<file path="config.mk">
export PLATFORM = ihp-sg13g2
export DESIGN_NAME = nbc_seq_tracker
export DESIGN_NICKNAME = d
export VERILOG_FILES = /design/src/rtl/nbc_seq_tracker.sv
export SDC_FILE = /design/constraint.sdc
export NUM_CORES = 1
export LEC_CHECK = 0
export BUFFER_PORTS_ARGS = -buffer_cell sg13g2_buf_2
export CORE_MARGIN = 22
export CORE_UTILIZATION = 30
export DETAILED_ROUTE_END_ITERATION = 6
export SYNTH_ARGS = -nofsm -noshare
export SYNTH_HDL_FRONTEND = slang
export SYNTH_SLANG_ARGS = --single-unit
</file>
<file path="constraint.sdc">
create_clock -name clock -period 1.8 [get_ports clock]
set_clock_uncertainty 0.05 [all_clocks]
set_input_delay 0.45 -clock clock [delete_from_list [all_inputs] [get_ports clock]]
set_output_delay 0.45 -clock clock [all_outputs]
set_load 0.005 [all_outputs]
</file>
<file path="src/rtl/nbc_seq_tracker.sv">
// Receive-side tracker for the 7-step 2-bit sequence 0,3,1,2,2,1,3.
// Hunts for the 0 anchor, verifies LOCK_COUNT matches, then flywheels and counts errors while locked.
module nbc_seq_tracker #(
    parameter int LOCK_COUNT = 7,
    parameter int LOSS_COUNT = 3,
    parameter int CNT_W      = 8
) (
    input  logic             clock,
    input  logic             reset,
    input  logic [1:0]       in_data,
    input  logic             in_valid,
    input  logic             err_clr,
    output logic             locked,
    output logic [2:0]       phase,
    output logic             err_pulse,
    output logic             period_done,
    output logic [CNT_W-1:0] err_count
);

    typedef enum logic [1:0] {
        HUNT   = 2'd0,
        VERIFY = 2'd1,
        LOCKED = 2'd2
    } state_t;

    localparam logic [3:0] LOCK_C = 4'(LOCK_COUNT);
    localparam logic [3:0] LOSS_C = 4'(LOSS_COUNT);

    state_t     state_q, state_d;
    logic [2:0] exp_q, exp_d;
    logic [3:0] match_q, match_d;
    logic [3:0] miss_q, miss_d;
    logic [2:0] phase_d;
    logic       err_pulse_d;
    logic       period_done_d;
    logic       err_inc;
    logic [2:0] exp_next;
    logic       sample_ok;

    function automatic logic [1:0] seq_sym(input logic [2:0] idx);
        case (idx)
            3'd0:    seq_sym = 2'd0;
            3'd1:    seq_sym = 2'd3;
            3'd2:    seq_sym = 2'd1;
            3'd3:    seq_sym = 2'd2;
            3'd4:    seq_sym = 2'd2;
            3'd5:    seq_sym = 2'd1;
            3'd6:    seq_sym = 2'd3;
            default: seq_sym = 2'd0;
        endcase
    endfunction

    assign exp_next  = (exp_q == 3'd6) ? 3'd0 : exp_q + 3'd1;
    assign sample_ok = (in_data == seq_sym(exp_q));

    always_comb begin
        state_d       = state_q;
        exp_d         = exp_q;
        match_d       = match_q;
        miss_d        = miss_q;
        phase_d       = phase;
        err_pulse_d   = 1'b0;
        period_done_d = 1'b0;
        err_inc       = 1'b0;
        if (in_valid) begin
            case (state_q)
                HUNT: begin
                    phase_d = 3'd0;
                    if (in_data == 2'd0) begin
                        state_d = VERIFY;
                        exp_d   = 3'd1;
                        match_d = 4'd0;
                    end
                end
                VERIFY: begin
                    phase_d = 3'd0;
                    if (sample_ok) begin
                        exp_d   = exp_next;
                        match_d = match_q + 4'd1;
                        if (match_q + 4'd1 == LOCK_C) begin
                            state_d = LOCKED;
                            miss_d  = 4'd0;
                            phase_d = exp_q;
                        end
                    end else if (in_data == 2'd0) begin
                        exp_d   = 3'd1;
                        match_d = 4'd0;
                    end else begin
                        state_d = HUNT;
                        match_d = 4'd0;
                    end
                end
                LOCKED: begin
                    // Flywheel: the expected index advances whether or not the sample matched.
                    exp_d         = exp_next;
                    phase_d       = exp_q;
                    period_done_d = (exp_q == 3'd6);
                    if (sample_ok) begin
                        miss_d = 4'd0;
                    end else begin
                        err_pulse_d = 1'b1;
                        err_inc     = 1'b1;
                        miss_d      = miss_q + 4'd1;
                        if (miss_q + 4'd1 == LOSS_C) begin
                            state_d = HUNT;
                            phase_d = 3'd0;
                            miss_d  = 4'd0;
                            match_d = 4'd0;
                        end
                    end
                end
                default: begin
                    state_d = HUNT;
                    phase_d = 3'd0;
                end
            endcase
        end
    end

    always_ff @(posedge clock) begin
        if (reset) begin
            state_q     <= HUNT;
            exp_q       <= 3'd0;
            match_q     <= 4'd0;
            miss_q      <= 4'd0;
            phase       <= 3'd0;
            err_pulse   <= 1'b0;
            period_done <= 1'b0;
        end else begin
            state_q     <= state_d;
            exp_q       <= exp_d;
            match_q     <= match_d;
            miss_q      <= miss_d;
            phase       <= phase_d;
            err_pulse   <= err_pulse_d;
            period_done <= period_done_d;
        end
    end

    // Clear takes priority over a coincident increment.
    always_ff @(posedge clock) begin
        if (reset || err_clr) begin
            err_count <= '0;
        end else if (err_inc && (err_count != {CNT_W{1'b1}})) begin
            err_count <= err_count + 1'b1;
        end
    end

    assign locked = (state_q == LOCKED);

endmodule
</file>
# Word-level counts from Yosys, hierarchy flattened
# Index checks and enable logic that the tools add are counted.
# classes
add_sub_neg,4
n_eq_ne,19
muxes,30
bitwise_logic,2
n_reduce_logical,14
# op_table
op,count
4-bit two-way mux,8
3-bit two-way mux,7
2-bit two-way mux,6
2-bit case mux with 3 select lines,2
4-bit case mux with 3 select lines,1
3-bit equality test (second input constant),3
3-bit case mux with 3 select lines,1
4-bit by 1-bit adder with 4-bit output (second input constant),2
8-bit by 1-bit adder with 8-bit output (second input constant),1
2-bit != test (second input constant),4
8-bit != test (second input constant),1
4-bit case mux with 2 select lines,1
3-bit by 2-bit equality test with 1-bit output (second input constant),2
3-bit != test (second input constant),2
3-bit case mux with 2 select lines,1
6-bit AND reduction,1
2-bit OR reduction,3
5-bit AND reduction,1
4-bit by 2-bit equality test with 1-bit output (second input constant),1
4-bit by 3-bit equality test with 1-bit output (second input constant),1
2-bit logical NOT,2
4-bit AND reduction,1
3-bit by 1-bit adder with 3-bit output (second input constant),1
3-bit by 1-bit equality test with 1-bit output (second input constant),1
other kinds (12),15
# totals
reg_bits,26
in_bits,6
output_inout_bits,14

# Logic depth before layout (Yosys ltp)
# logic_depth
word_depth,8
mapped_depth,7

# Worst setup path after synthesis
# No wires, ideal clock.
# synth_timing
path_type,input-to-reg
from,input in_data[1]
to,register err_count[5]
arrival_time_ns,1.288
setup_slack_ns,0.345
path_stages,6
n_path_buf,1
path_cell_list,xor2_1 > or3_2 > nand4_1 > buf_4 > or4_1 > nand2_1
# synth_between
elab_chain_len,5
# synth_lines
item,line,text
from (decl),10,"input logic [1:0] in_data,"
2-bit equality test,54,assign sample_ok = (in_data == seq_sym(exp_q));
1-bit two-way mux,98,if (sample_ok) begin
1-bit two-way mux (2 in a row),n/a,
1-bit logical AND,144,end else if (err_inc && (err_count != {CNT_W{1'b1}})) begin
to (signal assigned),145,err_count <= err_count + 1'b1;
to (decl),17,output logic [CNT_W-1:0] err_count
# No other way between the ends.
# A chain may end at the register's enable or synchronous reset.

# Worst setup path after layout
# layout_timing
from,input in_data[1]
to,register exp_q[1]
# layout_between
elab_chain_len,4
# layout_lines
item,line,text
2-bit logical NOT,"69, 85",
3-bit two-way mux,n/a,
3-bit two-way mux,77,if (sample_ok) begin
3-bit case mux with 3 select lines (*),66,case (state_q)
to (signal assigned),131,exp_q <= exp_d;
to (decl),30,"logic [2:0] exp_q, exp_d;"
# Mark *: on every way between the ends. The rest lies on a longest branch, timed or not.

==> results.sh <==
export IMPL_tapCellCount=0
export IMPL_rows=26
export IMPL_synth_area_per_cell_sq_um=14.57
export IMPL_cts_setup_buffers=0
export IMPL_grt_pass1_wl_mm=8.856
export IMPL_cts_sinks=26
export IMPL_drive_above_1_share_pct=12.64
export IMPL_diodes=0
export IMPL_slew_headroom_pct=88.45
export IMPL_grt_pass1_vias=1504
export IMPL_final_antenna_net_count=0
export IMPL_grt_max_degree=9
export IMPL_grt_antenna_before_repair=0
export IMPL_dieWidth_um=143.5
export IMPL_pre_cts_ws_ps=139.4
export IMPL_pin_count=20
export IMPL_synthesis_area_sq_um=2972
export IMPL_ys_seq_area_share_pct=42.86
export IMPL_critPathCaptureType="register"
export IMPL_worstPathRequired_ps=1840
export IMPL_critPathLaunchType="primary input"
export IMPL_drt_wirelength_per_cell_um=20.55
export IMPL_cts_root_buffer="buf_4"
export IMPL_ys_types=37
export IMPL_outcome="finished clean"
export IMPL_path_clk_slew_ps=60
export IMPL_die_area_sq_um=20600
export IMPL_drv_cap=0
export IMPL_cts_buffers=5
export IMPL_dr_pass1_iters=4
export IMPL_syn_to_final_growth_pct=15.32
export IMPL_initial_utilization_pct=30.43
export IMPL_place_congestion=0.4531
export IMPL_grt_overflow_total=0
export IMPL_die_h_um=143.5
export IMPL_ctsResizeCount=0
export IMPL_finalCritPeriodShare_pct=81.77
export IMPL_clk_path_buf_depth=2
export IMPL_setup_violations_final=0
export IMPL_worstPathArrival_ps=1510
export IMPL_hpwlAfterDp_mm=4.277
export IMPL_min_path_type="reg2reg"
export IMPL_layout_min_cycle_time_ps=1472
export IMPL_drv_fanout=0
export IMPL_tightest_slew_ps=289.6
export IMPL_final_hold_viol_count=0
export IMPL_vias=1524
export IMPL_rsz0062_at_grt="false"
export IMPL_total_power_uw=1072
export IMPL_ys_ff_latch=26
export IMPL_htree_levels=2
export IMPL_route_detailed_drc=0
export IMPL_yosys_warnings=1
export IMPL_setup_tns_ps=0
export IMPL_synthTopCellsByArea="dfrbpq_1 43%, o21ai_1 6.4%, a21oi_1 4.6%"
export IMPL_finalMaxSlewViolations=0
export IMPL_track_usage_pct=3.788
export IMPL_leakage_uw=0.4024
export IMPL_postCtsHoldBufs=0
export IMPL_r2r_start="exp_q[1]"
export IMPL_netlist_area_leader_share_pct=42.86
export IMPL_startpoint="in_data[1]"
export IMPL_clock_latency_ps=200
export IMPL_crit_type="in2reg"
export IMPL_coreArea_sq_um=9765
export IMPL_first_iter_violations=67
export IMPL_synth_cells=204
export IMPL_setup_ws_ps=328.1
export IMPL_synth_area_leader_cell="dfrbpq_1"
export IMPL_mostFrequentLayoutCells="26 x dfrbpq_1, 26 x tiehi, 21 x o21ai_1, 20 x buf_2, 19 x inv_1"
export IMPL_whs_ps=241.4
export IMPL_worstPathMaxFanout=6
export IMPL_io_buffers=19
export IMPL_vias_per_cell=5.839
export IMPL_timing_fmax_mhz=679.4
export IMPL_hp_start="phase[1]"
export IMPL_ir_drop_mv=3.573
export IMPL_drt_total_wl_mm=5.364
export IMPL_cts_tree="built"
export IMPL_nNetsFinal=267
export IMPL_p_per_area_nw_per_um2=312.8
final timing paths:
path,depth (start not counted),end,slack [ps]
worst min-delay path,2,phase[1],240
worst min register to register,2,phase[1],240
worst max register to register,6,exp_q[1],350
worst max-delay path,7,exp_q[1],330
cell usage after synthesis:
library cell  count
nor2_1           18
nand3b_1          3
nand2b_1          5
and3_1            3
buf_2             2
or3_1             3
o21ai_1          21
mux2_1            2
nor4_1            4
xor2_1            2
or2_2             1
a221oi_1          7
dfrbpq_1         26
buf_1             4
nand2b_2          1
a21oi_1          15
or4_2             1
a21o_1            1
and2_1            5
nor2b_1           4
and4_2            1
nand4_1           4
nor3_1            7
buf_4             1
a21oi_2           1
inv_1            17
and4_1            2
tiehi             1
nor3_2            2
buf_8             1
or3_2             1
nand3_1          15
a22oi_1           4
or2_1             2
nand2_1          15
xnor2_1           1
or4_1             1
final cells by class:
type,instances,area (sq um)
fill,651,6338
multi-input combinational,152,1513
sequential,26,1274
timing repair buffer,33,275.8
tie,26,188.7
inverter,17,92.53
clock buffer,5,72.58
clock inverter,2,10.89
metal layers:
layer   up-vias  global-route usage, %  wire length, um
Metal5        -                      0                0
Metal4        0                0.02334               94
Metal3       34                  5.723             2208
Metal2      658                  9.944             3061
Metal1      832                      -                -
flip-flops by register name (all words and copies together) (netlist names):
signal,count
miss_q,4
err_count,8
match_q,4
err_pulse,1
period_done,1
phase,3
exp_q,3
state_q,2
logic make-up after synthesis:
family / share of synthesized area (%)
compound gates: 16.78
xor+xnor: 1.465
buf+inv: 5.983
flops: 42.86
mux: 1.221
other cells: 0.2442
simple gates: 31.44
power breakdown:
part           switching, uW  internal (uW)
registers               1.69            781
clock network            129            106
logic                   36.8           17.2
total                    168            904
critical path, stage by stage:
cell and delay, ps:
buf_2 70, xor2_1 190, buf_1 170, nand4_1 240, and2_1 160, a221oi_1 140, o21ai_1 80
stage by stage:
stage | instances | area [sq um] | util, %
6_report | 261 | 3427 | 35.10
5_1_grt | 261 | 3427 | 35.10
4_1_cts | 261 | 3427 | 35.10
3_5_place_dp | 254 | 3344 | 34.24
3_3_place_gp | 254 | 3344 | 34.24
2_1_floorplan | 229 | 3153 | -
(Power assumes the default switching activity.)
